===== src/rtl/uart_pkg.sv =====
// rtl/uart_pkg.sv - shared UART transmit types, frame constants and baud helper
package uart_pkg;

    typedef enum logic [1:0] {IDLE, START, DATA, STOP} tx_state_e;

    localparam int DATA_BITS = 8;
    localparam int STOP_BITS = 1;

    function automatic int clks_per_bit(input int clk_hz, input int baud);
        return clk_hz / baud;
    endfunction

endpackage


===== src/rtl/uart_byte_tx.sv =====
// rtl/uart_byte_tx.sv - one-byte 8N1 serialiser with its own baud counter
module uart_byte_tx
    import uart_pkg::*;
#(
    parameter int CLKS_PER_BIT = 868
) (
    input  logic                 clk_i,
    input  logic                 rst_i,
    input  logic [DATA_BITS-1:0] byte_i,
    input  logic                 start_i,
    output logic                 tx_o,
    output logic                 byte_done_o
);

    localparam int CW = (CLKS_PER_BIT > 1) ? $clog2(CLKS_PER_BIT) : 1;
    localparam logic [CW-1:0] BAUD_LAST = CW'(CLKS_PER_BIT - 1);
    localparam logic [2:0] DATA_LAST = 3'(DATA_BITS - 1);
    localparam logic [2:0] STOP_LAST = 3'(STOP_BITS - 1);

    tx_state_e              state_q, state_d;
    logic [CW-1:0]          baud_q, baud_d;
    logic [2:0]             bit_q, bit_d;
    logic [DATA_BITS-1:0]   shreg_q, shreg_d;
    logic                   tx_q, tx_d;
    logic                   bit_end;

    assign bit_end = (baud_q == BAUD_LAST);

    // start_i is honoured in the last stop cycle too, so bytes chain with no idle gap
    always_comb begin
        state_d     = state_q;
        baud_d      = baud_q;
        bit_d       = bit_q;
        shreg_d     = shreg_q;
        tx_d        = tx_q;
        byte_done_o = 1'b0;
        if (state_q != IDLE) begin
            baud_d = bit_end ? '0 : baud_q + 1'b1;
        end
        case (state_q)
            IDLE: begin
                if (start_i) begin
                    state_d = START;
                    baud_d  = '0;
                    bit_d   = '0;
                    shreg_d = byte_i;
                    tx_d    = 1'b0;
                end
            end
            START: begin
                if (bit_end) begin
                    state_d = DATA;
                    bit_d   = '0;
                    tx_d    = shreg_q[0];
                end
            end
            DATA: begin
                if (bit_end) begin
                    if (bit_q == DATA_LAST) begin
                        state_d = STOP;
                        bit_d   = '0;
                        tx_d    = 1'b1;
                    end else begin
                        bit_d   = bit_q + 3'd1;
                        shreg_d = shreg_q >> 1;
                        tx_d    = shreg_q[1];
                    end
                end
            end
            STOP: begin
                if (bit_end) begin
                    if (bit_q == STOP_LAST) begin
                        byte_done_o = 1'b1;
                        if (start_i) begin
                            state_d = START;
                            bit_d   = '0;
                            shreg_d = byte_i;
                            tx_d    = 1'b0;
                        end else begin
                            state_d = IDLE;
                        end
                    end else begin
                        bit_d = bit_q + 3'd1;
                    end
                end
            end
            default: state_d = IDLE;
        endcase
    end

    always_ff @(posedge clk_i) begin
        if (rst_i) begin
            state_q <= IDLE;
            baud_q  <= '0;
            bit_q   <= '0;
            shreg_q <= '0;
            tx_q    <= 1'b1;
        end else begin
            state_q <= state_d;
            baud_q  <= baud_d;
            bit_q   <= bit_d;
            shreg_q <= shreg_d;
            tx_q    <= tx_d;
        end
    end

    assign tx_o = tx_q;

endmodule


===== src/rtl/count_uart_tx.sv =====
// rtl/count_uart_tx.sv - multi-byte word to back-to-back 8N1 frames, LSB byte first
module count_uart_tx
    import uart_pkg::*;
#(
    parameter int CLK_HZ       = 100_000_000,
    parameter int BAUD         = 115_200,
    parameter int CLKS_PER_BIT = clks_per_bit(CLK_HZ, BAUD),
    parameter int NBYTES       = 4
) (
    input  logic                  clk_i,
    input  logic                  rst_i,
    input  logic [8*NBYTES-1:0]   data_i,
    input  logic                  valid_i,
    output logic                  ready_o,
    output logic                  tx_o,
    output logic                  busy_o,
    output logic                  done_o
);

    localparam int W  = 8 * NBYTES;
    localparam int IW = (NBYTES > 1) ? $clog2(NBYTES) : 1;
    localparam logic [IW-1:0] IDX_LAST = IW'(NBYTES - 1);

    logic          active_q;
    logic [IW-1:0] idx_q;
    logic [W-1:0]  word_q, word_nxt;
    logic [7:0]    byte_in;
    logic          byte_done, byte_start, last_byte;
    logic          word_done, next_byte, accept;

    assign word_nxt  = word_q >> 8;
    assign last_byte = (idx_q == IDX_LAST);
    assign word_done = active_q && byte_done && last_byte;
    assign next_byte = active_q && byte_done && !last_byte;

    // Ready during the final stop cycle lets the next word start on the completion edge
    assign ready_o    = !active_q || word_done;
    assign busy_o     = ~ready_o;
    assign done_o     = word_done;
    assign accept     = valid_i && ready_o && !rst_i;
    assign byte_start = accept || next_byte;
    assign byte_in    = accept ? data_i[7:0] : word_nxt[7:0];

    always_ff @(posedge clk_i) begin
        if (rst_i) begin
            active_q <= 1'b0;
            idx_q    <= '0;
            word_q   <= '0;
        end else if (accept) begin
            active_q <= 1'b1;
            idx_q    <= '0;
            word_q   <= data_i;
        end else if (next_byte) begin
            idx_q    <= idx_q + 1'b1;
            word_q   <= word_nxt;
        end else if (word_done) begin
            active_q <= 1'b0;
            idx_q    <= '0;
        end
    end

    uart_byte_tx #(
        .CLKS_PER_BIT (CLKS_PER_BIT)
    ) u_byte_tx (
        .clk_i       (clk_i),
        .rst_i       (rst_i),
        .byte_i      (byte_in),
        .start_i     (byte_start),
        .tx_o        (tx_o),
        .byte_done_o (byte_done)
    );

endmodule


===== config.mk =====
export PLATFORM = asap7
export DESIGN_NAME = count_uart_tx
export DESIGN_NICKNAME = d
export VERILOG_FILES = /design/src/rtl/uart_pkg.sv /design/src/rtl/uart_byte_tx.sv /design/src/rtl/count_uart_tx.sv
export SDC_FILE = /design/constraint.sdc
export NUM_CORES = 1
export LEC_CHECK = 0
export BUFFER_PORTS_ARGS = -buffer_cell BUFx2_ASAP7_75t_R
export CAP_MARGIN = 30
export CORE_UTILIZATION = 25
export CORNER = WC
export DETAILED_ROUTE_END_ITERATION = 6
export SYNTH_ARGS = -nofsm -noshare
export SYNTH_HDL_FRONTEND = slang
export SYNTH_SLANG_ARGS = --single-unit

===== constraint.sdc =====
# times in ps, capacitances in fF
create_clock -name clk_i -period 560 [get_ports clk_i]
set_clock_uncertainty 10 [all_clocks]
set_input_delay 0 -clock clk_i [delete_from_list [all_inputs] [get_ports clk_i]]
set_output_delay 0 -clock clk_i [all_outputs]
set_load 3 [all_outputs]

* Word level (Yosys, flattened, before mapping)
Index checks and enable logic that the tools add are counted.
Word-level totals: input port bits 35, logic and storage cells 92, flip-flop bits (word level) 59, output and inout bits 4
Operators by class: mux-type cells 43, eq/ne operators 14, bitwise operators 1, $add $sub $neg 3, reduce and logical (&&, ||, !) cells 23
Operators by type and width (count):
- 32-bit 2-to-1 mux | 2
- 8-bit 2-to-1 mux | 6
- 10-bit 2-to-1 mux | 4
- 8-bit one-hot mux with 3 select lines | 1
- 3-bit 2-to-1 mux | 6
- 2-bit 2-to-1 mux | 8
- 1-bit 2-to-1 mux | 13
- 2-bit by 1-bit != test with 1-bit output (second input constant) | 6
- 3-bit one-hot mux with 4 select lines | 1
- 10-bit by 1-bit adder with 10-bit output (second input constant) | 1
- 10-bit equality test (second input constant) | 1
- 2-bit one-hot mux with 4 select lines | 1
- 2-bit nonzero test | 4
- 2-bit equality test (second input constant) | 3
- 6-bit AND reduction | 1
- 1-bit logical AND | 5
- 5-bit AND reduction | 1
- 2-bit != test (second input constant) | 2
- 1-bit one-hot mux with 4 select lines | 1
- 4-bit AND reduction | 1
- 3-bit by 1-bit adder with 3-bit output (second input constant) | 1
- 3-bit equality test (second input constant) | 1
- 1-bit zero test | 3
- 3-bit zero test | 1
- other kinds (9) | 10

* Depth between registers and ports, before layout
Gate-level depths: netlist of run 1.
depth after elaboration 14, mapped depth 9, gate-level depth less buffers 5

* Hierarchy
Synthesis of run 1 repeated with hierarchy kept, for this count alone.
Unflattened totals: cell total of the unflattened synthesis 362, area, all modules 45.854 sq um
By module, submodules not included:
- count_uart_tx | area each 24.130 sq um, cells each 190, times used 1, sequential area each 7.873 sq um
- uart_byte_tx | area each 21.724 sq um, cells each 172, times used 1, sequential area each 6.998 sq um

* Least setup slack after synthesis of run 1
No wires, ideal clock.
kind register -> register, start register u_byte_tx.baud_q[0], end register word_q[10], path buffers 4, period minus slack after synthesis 512.0 ps, required time 521.7 ps, setup slack 48.0 ps, library setup time 28.3 ps, arrival 473.7 ps, cell stages (with the launch flop) 10, cell sequence DFFHQNx1 > OR2x2 > BUFx3 > OR4x1 > BUFx3 > OAI21x1 > BUFx3 > BUFx3 > AND2x2 > OA21x2
On the way: cells in the longest elaborated chain, start to end 9, elaborated cells on any way between the ends 11, those cells by class eq/ne: 1; mux: 3; reduce/logical: 7
Ends and longest elaborated chain:
- start: declaration | RTL line uart_byte_tx.sv:21 | logic [CW-1:0] baud_q, baud_d;
- start signal: assignment | RTL line uart_byte_tx.sv:100 | baud_q <= baud_d;
- 10-bit equality test (*) | RTL line uart_byte_tx.sv:27 | assign bit_end = (baud_q == BAUD_LAST);
- 1-bit 2-to-1 mux (*) | RTL line uart_byte_tx.sv:71 | if (bit_end) begin
- 1-bit 2-to-1 mux (*) | RTL line uart_byte_tx.sv:40 | case (state_q)
- 1-bit logical AND (*) | RTL line count_uart_tx.sv:33, count_uart_tx.sv:34
- 1-bit logical AND | RTL line count_uart_tx.sv:33 | assign word_done = active_q && byte_done && last_byte;
- 1-bit logical OR | RTL line count_uart_tx.sv:37 | assign ready_o = !active_q || word_done;
- 1-bit logical AND (2 in series) | RTL line count_uart_tx.sv:40 | assign accept = valid_i && ready_o && !rst_i;
- 32-bit 2-to-1 mux / 2-bit nonzero test (equally long branches)
- end signal: assignment | RTL line count_uart_tx.sv:52 | word_q <= data_i;
- end signal: assignment | RTL line count_uart_tx.sv:55 | word_q <= word_nxt;
- end: declaration | RTL line count_uart_tx.sv:26 | logic [W-1:0] word_q, word_nxt;
Mark *: on every way between the ends. The rest lies on a longest branch, timed or not. A chain may end at the register's enable or synchronous reset.

* Worst setup path after layout of run 1
start register u_byte_tx.baud_q[9], end register word_q[17]
The elaborated chain is that of the path after synthesis.

==> results of run 1 <==
[critical path, cell delays in order (launching register included)]
cell,delay [ps]
DFFHQNx1,94
OR4x1,81
OR4x1,63
BUFx6f,47
OAI21x1,36
BUFx6f,49
BUFx6f,49
AOI22x1,20
BUFx2,35
AOI21x1,16
[power by group]
part	total (mW)	internal [mW]	switching, mW
sequential	0.101	0.0975	0.00333
combinational	0.101	0.0467	0.0535
clock	0.0590	0.0286	0.0303
total	0.261	0.173	0.0871
[worst max-delay path by stage]
stage | start | end | slack [ps]
after floorplan | u_byte_tx.baud_q[0] | word_q[10] | 48
after CTS | u_byte_tx.baud_q[9] | word_q[18] | 18
final | u_byte_tx.baud_q[9] | word_q[17] | 23
after detailed placement | u_byte_tx.baud_q[9] | u_byte_tx.baud_q[4] | 53
after global placement | u_byte_tx.baud_q[9] | u_byte_tx.baud_q[4] | 60
after global routing | u_byte_tx.baud_q[9] | word_q[17] | 5
[logic make-up after synthesis]
group | Yosys count
adders and majority gates | 1
and+or+nand+nor | 124
buffers and inverters | 89
xor gates and xnor gates | 2
AOI/OAI and AO/OA | 110
DFF | 51
[timing repair]
action                                  4_1_cts  5_1_grt
endpoints found under the setup margin        0        4
hold endpoints to repair                     38        0
gates resized for setup                       0        1
hold buffers                                 87        0
setup buffers                                 0        1
[registers in the layout, summed over array words and instances, names as in the netlist]
name	count
active_q	1
u_byte_tx.baud_q	10
word_q	24
idx_q	2
u_byte_tx.bit_q	3
u_byte_tx.state_q	2
u_byte_tx.tx_o	1
u_byte_tx.shreg_q	8
[through the flow]
step / utilization [%] / hold WS (ps) / power [mW]
after detailed placement: 27.84 / 29.81 / 0.1975
after global placement: 27.84 / 29.38 / 0.1968
after global routing: 32.10 / 1.715 / 0.2705
after floorplan: - / 0.2517 / 0.1908
final: 32.10 / 2.749 / 0.2607
after CTS: 32.05 / 0.2534 / 0.2614
[layout by cell type (no fill, tap or decap), drive strengths merged, types with 2 or more instances in the layout]
cell	count
NOR2	13
INV	48
OA211	25
AOI211	3
AO21	7
BUF	154
OR2	8
OR5	5
AO32	9
OAI21	7
AO221	11
AOI22	9
AND2	13
NAND2	19
OA21	19
OR3	41
AND4	2
OR4	12
DFFHQN	51
AND3	8
AOI21	19
[metal layers]
layer / vias up / wire [microns] / share of wire (%) / track usage, %
M7: - / 0 / 0 / 0
M6: 0 / 0 / 0 / 0
M5: 0 / 34 / 3.5 / 1.738
M4: 32 / 77 / 7.9 / 1.218
M3: 193 / 471 / 48 / 9.973
M2: 2021 / 389 / 40 / 11.43
M1: 1552 / - / - / -
[area by class of cell]
cell class	instances	area [sq um]	area share [%]
Clock inverter	2	0.2041	0.3574
Tap cell	98	2.858	5.004
Inverter	46	2.012	3.523
Clock buffer	6	0.9477	1.659
Sequential cell	51	14.87	26.04
Multi-Input combinational cell	237	25.12	43.99
Timing Repair Buffer	148	11.10	19.43
==> qor.yml, run 1 <==
crit_type: "flop to flop"
rsz0062_at_grt: "false"
drc: 0
ys_types: 33
synth_comb_area_leader: "compound AO/OA/AOI/OAI gates"
num_vias: 3798
pwr_density_cell_nw_per_um2: 4564
synthToLayoutAreaGrowth_pct: 25.06
place_ws_ps: 53.09
clk_pin_slew_ps: 46
slew_headroom_pct: 24.01
drv_cap: 0
r2r_start: "u_byte_tx.baud_q[9]"
placed_cell_area_sq_um: 49.53
synth_xor_area_share_pct: 0.7024
dp.final_hpwl_microns: 669.9
core-area_sq_um: 177.9
setup_slack_ps: 22.81
gp_routability_congestion: 0.5529
initial_core_util_pct: 25.67
final_hold_viol_count: 0
synthAdderAreaFrac_pct: 0.2874
synth_seq_area_share_pct: 32.57
status: "completed"
finalSetupViolCount: 0
die_h_microns: 15.52
overflow: 0
netlist.area_leader.share_pct: 32.57
via_per_inst: 6.459
synthSimpleGateAreaFrac_pct: 25.10
fin_area_sq_um: 57.11
ios: 39
ir_drop_uv: 1880
cts_root_buffer: "BUFx4"
synth_seq_cells: 51
final.setup.tns_ps: 0
grt_usage_pct: 5.018
clock_latency_ps: 87
regToRegSetupSlack_ps: 23
die_w_microns: 15.52
grt_pass1_vias: 3582
hold_depth: 5
drive_gt1_share_pct: 45.92
synth.most_common_cell: "DFFHQNx1"
grt_max_degree: 36
drv_slew: 0
worst_r2r_endpoint: "word_q[17]"
fillCellCount: 826
hold_start: "rst_i"
cts_sinks: 51
postRouteAntennaNets: 0
wl_microns: 974
dp.cells: 492
path_max_fanout: 31
synth.area.top_cells: "DFFHQNx1 33%, OR3x1 7.9%, OA211x2 6.4%, AOI21x1 4.9%, INVx1 4.4%"
antenna_cells: 0
fmax_ghz: 1.862
dieArea_sq_um: 240.7
synth_commonest_cells: "51 x DFFHQNx1, 46 x INVx1, 41 x OR3x1"
leakagePower_nw: 708.1
final_cell_count_no_fill: 588
synthFlopType: "DFFHQNx1"
hp-class: "primary input to flop"
drt_iter0_markers: 133
cts_tree: "built"
ys_async_sr_fraction_pct: 0
syn-num-nets: 412
min_to: "u_byte_tx.bit_q[0]"
rows: 49
fin_crit_sh_pct: 95.93
syn_area_sq_um: 45.67
start_kind: "flop"
syn_area_per_cell_sq_um: 0.1211
cts.path.max_buffers: 2
layout_min_cycle_time_ps: 537.2
rr_worst_depth: 9
dr.pass1.iters: 4
syn_inst: 377
synth_compound_area_share_pct: 28.93
cts_inserted_buffers: 5
end_kind: "flop"
tightest_slew_ps: 243.2
arrival_ps: 591
fin_nets: 524
drt-wirelength-per-cell_microns: 1.656
yosysWarnings: 1
synth_top_area_cell: "DFFHQNx1"
cts.htree.levels: 2
cp_data_required_time_ps: 613
portBuffers: 38
grt_first_pass_wirelength_mm: 1.614
(Power assumes the default switching activity.)
==> run 2, diff against run 1 <==
- CORE_MARGIN: unset -> 0.75
==> run 2 against run 1 <==
  * Utilization is 0.22 points lower
  * Register-to-register slack hardly changed
  * Total power is 2.5% higher
  * Worst setup slack worse by 0.76 ps
  * Non-clock buffer count is 4 lower
  * Critical path depth is 2 lower
  * Maximum frequency is 0.14% lower
  * Highest routed layer unchanged
  * Via count is 0.47% lower
==> qor.yml, run 2 (synthesized netlist as in run 1, its figures left out) <==
routed.top_layer: "M5"
initial_core_util_pct: 25.57  # -0.10 points
cp_slowest_cell: "OR4x1"
fillCellCount: 875  # +5.9%
drive_gt1_share_pct: 45.47  # -0.45 points
final_hold_viol_count: 0  # unchanged
portBuffers: 38  # unchanged
tightest_slew_ps: 213.4  # -29.74 ps
hp-class: "primary input to flop"
rsz0062_at_grt: "false"
grt_usage_pct: 5.377  # +0.36 points
largest_reg_flops: 24  # unchanged
path_max_fanout: 45  # +45%
dp.cells: 490  # -0.41%
synthToLayoutAreaGrowth_pct: 24.71
total_power_mw: 0.2672  # +2.5%
wl_microns: 976  # +0.21%
antenna_cells: 0  # unchanged
post-route-util_pct: 31.89  # -0.22 points
cts.htree.levels: 2  # unchanged
cts.path.max_buffers: 2  # unchanged
path_cells: "OR4x1 > OR4x1 > OAI21x1 > BUFx6f > AOI22x1 > BUFx2 > AOI21x1"
layout_commonest_cell: "BUFx2"
fin_nets: 520  # -0.76%
drt_iter0_markers: 158  # +19%
drt-wirelength-per-cell_microns: 1.671  # +0.89%
core-area_sq_um: 178.6  # +0.40%
wl_m2_microns: 399  # +2.6%
reg_top3: "word_q: 24 flops, u_byte_tx.baud_q: 10 flops, u_byte_tx.shreg_q: 8 flops"
rows: 49  # unchanged
finalSetupViolCount: 0  # unchanged
slew_headroom_pct: 33.30  # +9.3 points
die_w_microns: 15.02  # -3.2%
wl_m4_microns: 73  # -5.2%
mostFrequentLayoutCells: "142 x BUFx2, 51 x DFFHQNx1, 46 x INVx1"
fin_crit_sh_pct: 96.06  # +0.14 points
dr.pass1.iters: 4  # unchanged
end_kind: "flop"
cp_data_required_time_ps: 613  # about the same
pwr_density_cell_nw_per_um2: 4692  # +2.8%
cts_sinks: 51  # unchanged
layout_min_cycle_time_ps: 537.9  # +0.7576 ps
cts_setup_buffers: 0  # unchanged
drc: 0  # unchanged
die_h_microns: 15.02  # -3.2%
postRouteAntennaNets: 0  # unchanged
ios: 39  # unchanged
final_cell_count_no_fill: 584  # -0.68%
grt_max_degree: 46  # +28%
clock_latency_ps: 88  # about the same
dieArea_sq_um: 225.5  # -6.3%
start_kind: "flop"
crit_type: "flop to flop"
placed_cell_area_sq_um: 49.18  # -0.71%
fmax_ghz: 1.859  # -0.14%
arrival_ps: 591  # about the same
dp.final_hpwl_microns: 676.3  # +0.96%
cts_inserted_buffers: 5  # unchanged
status: "completed"
drv_cap: 0  # unchanged
cpMostUsedCell: "OR4x1"
overflow: 0  # unchanged
cts_root_buffer: "BUFx4"
grt_first_pass_wirelength_mm: 1.629  # +0.93%
fin_area_sq_um: 56.95  # -0.28%
via_per_inst: 6.473  # +0.21%
clk_pin_slew_ps: 49  # +3 ps
gp_routability_congestion: 0.5422  # -1.9%
final.setup.tns_ps: 0  # unchanged
leakagePower_nw: 692.9  # -2.1%
ir_drop_uv: 1366  # -27%
m3_wirelength_microns: 490  # +4.0%
drv_slew: 0  # unchanged
cts_tree: "built"
max_stage_delay_ps: 107  # +13 ps
num_vias: 3780  # -0.47%
regMostFlops: "word_q"
grt_pass1_vias: 3632  # +1.4%
## run 2: area by class of cell
cell class	count	area, sq um	area share [%]
multi-input combinational	237	25.12	44.11
sequential	51	14.87	26.11
timing repair buffer	144	10.59	18.59
tap	98	2.858	5.018
inverter	46	2.012	3.533
clock buffer	7	1.152	2.023
clock inverter	1	0.3499	0.6144
## run 2: metal layers
| layer | up-vias | track usage, % |
|---|---|---|
| M6 | 0 | 0 |
| M7 | - | 0 |
| M5 | 0 | 0.8925 |
| M3 | 186 | 11.20 |
| M4 | 20 | 1.554 |
| M2 | 2030 | 12.32 |
| M1 | 1544 | - |
## run 2: path summary, 6_finish.rpt
path | start | end | slack [ps] | depth (start not counted)
worst max-delay path | u_byte_tx.baud_q[9] | word_q[21] | 22 | 7
worst min-delay path | data_i[18] | word_q[18] | 1 | 6
worst max register to register | u_byte_tx.baud_q[9] | word_q[21] | 22 | 7
worst min register to register | word_q[27] | word_q[27] | 85 | 2
## run 2: power by group
group / internal [mW] / total, mW / switching [mW]
sequential: 0.0975 / 0.101 / 0.00338
combinational: 0.0467 / 0.101 / 0.0541
clock: 0.0340 / 0.0649 / 0.0308
total: 0.178 / 0.267 / 0.0883
## run 2: critical path, delay by kind of cell (launching register included)
family / cells / cell delay, ps
buffers and inverters: 2 / 102
flip-flops: 1 / 99
AO/OA/AOI/OAI: 3 / 94
AND/OR/NAND/NOR: 2 / 188
## run 2: timing repair
item | 4_1_cts | 5_1_grt
hold buffers | 86 | 0
endpoints found under the hold margin | 38 | 0
gates resized for setup | 0 | 0
## run 2: stage by stage
| step | hold WS (ps) | setup WS (ps) |
|---|---|---|
| 3_3_place_gp | 29.19 | 46.32 |
| 2_1_floorplan | 0.2517 | 47.95 |
| 5_1_grt | 3.045 | 3.592 |
| 4_1_cts | 0.7449 | 26.95 |
| 3_5_place_dp | 29.30 | 35.90 |
| 6_report | 1.450 | 22.05 |
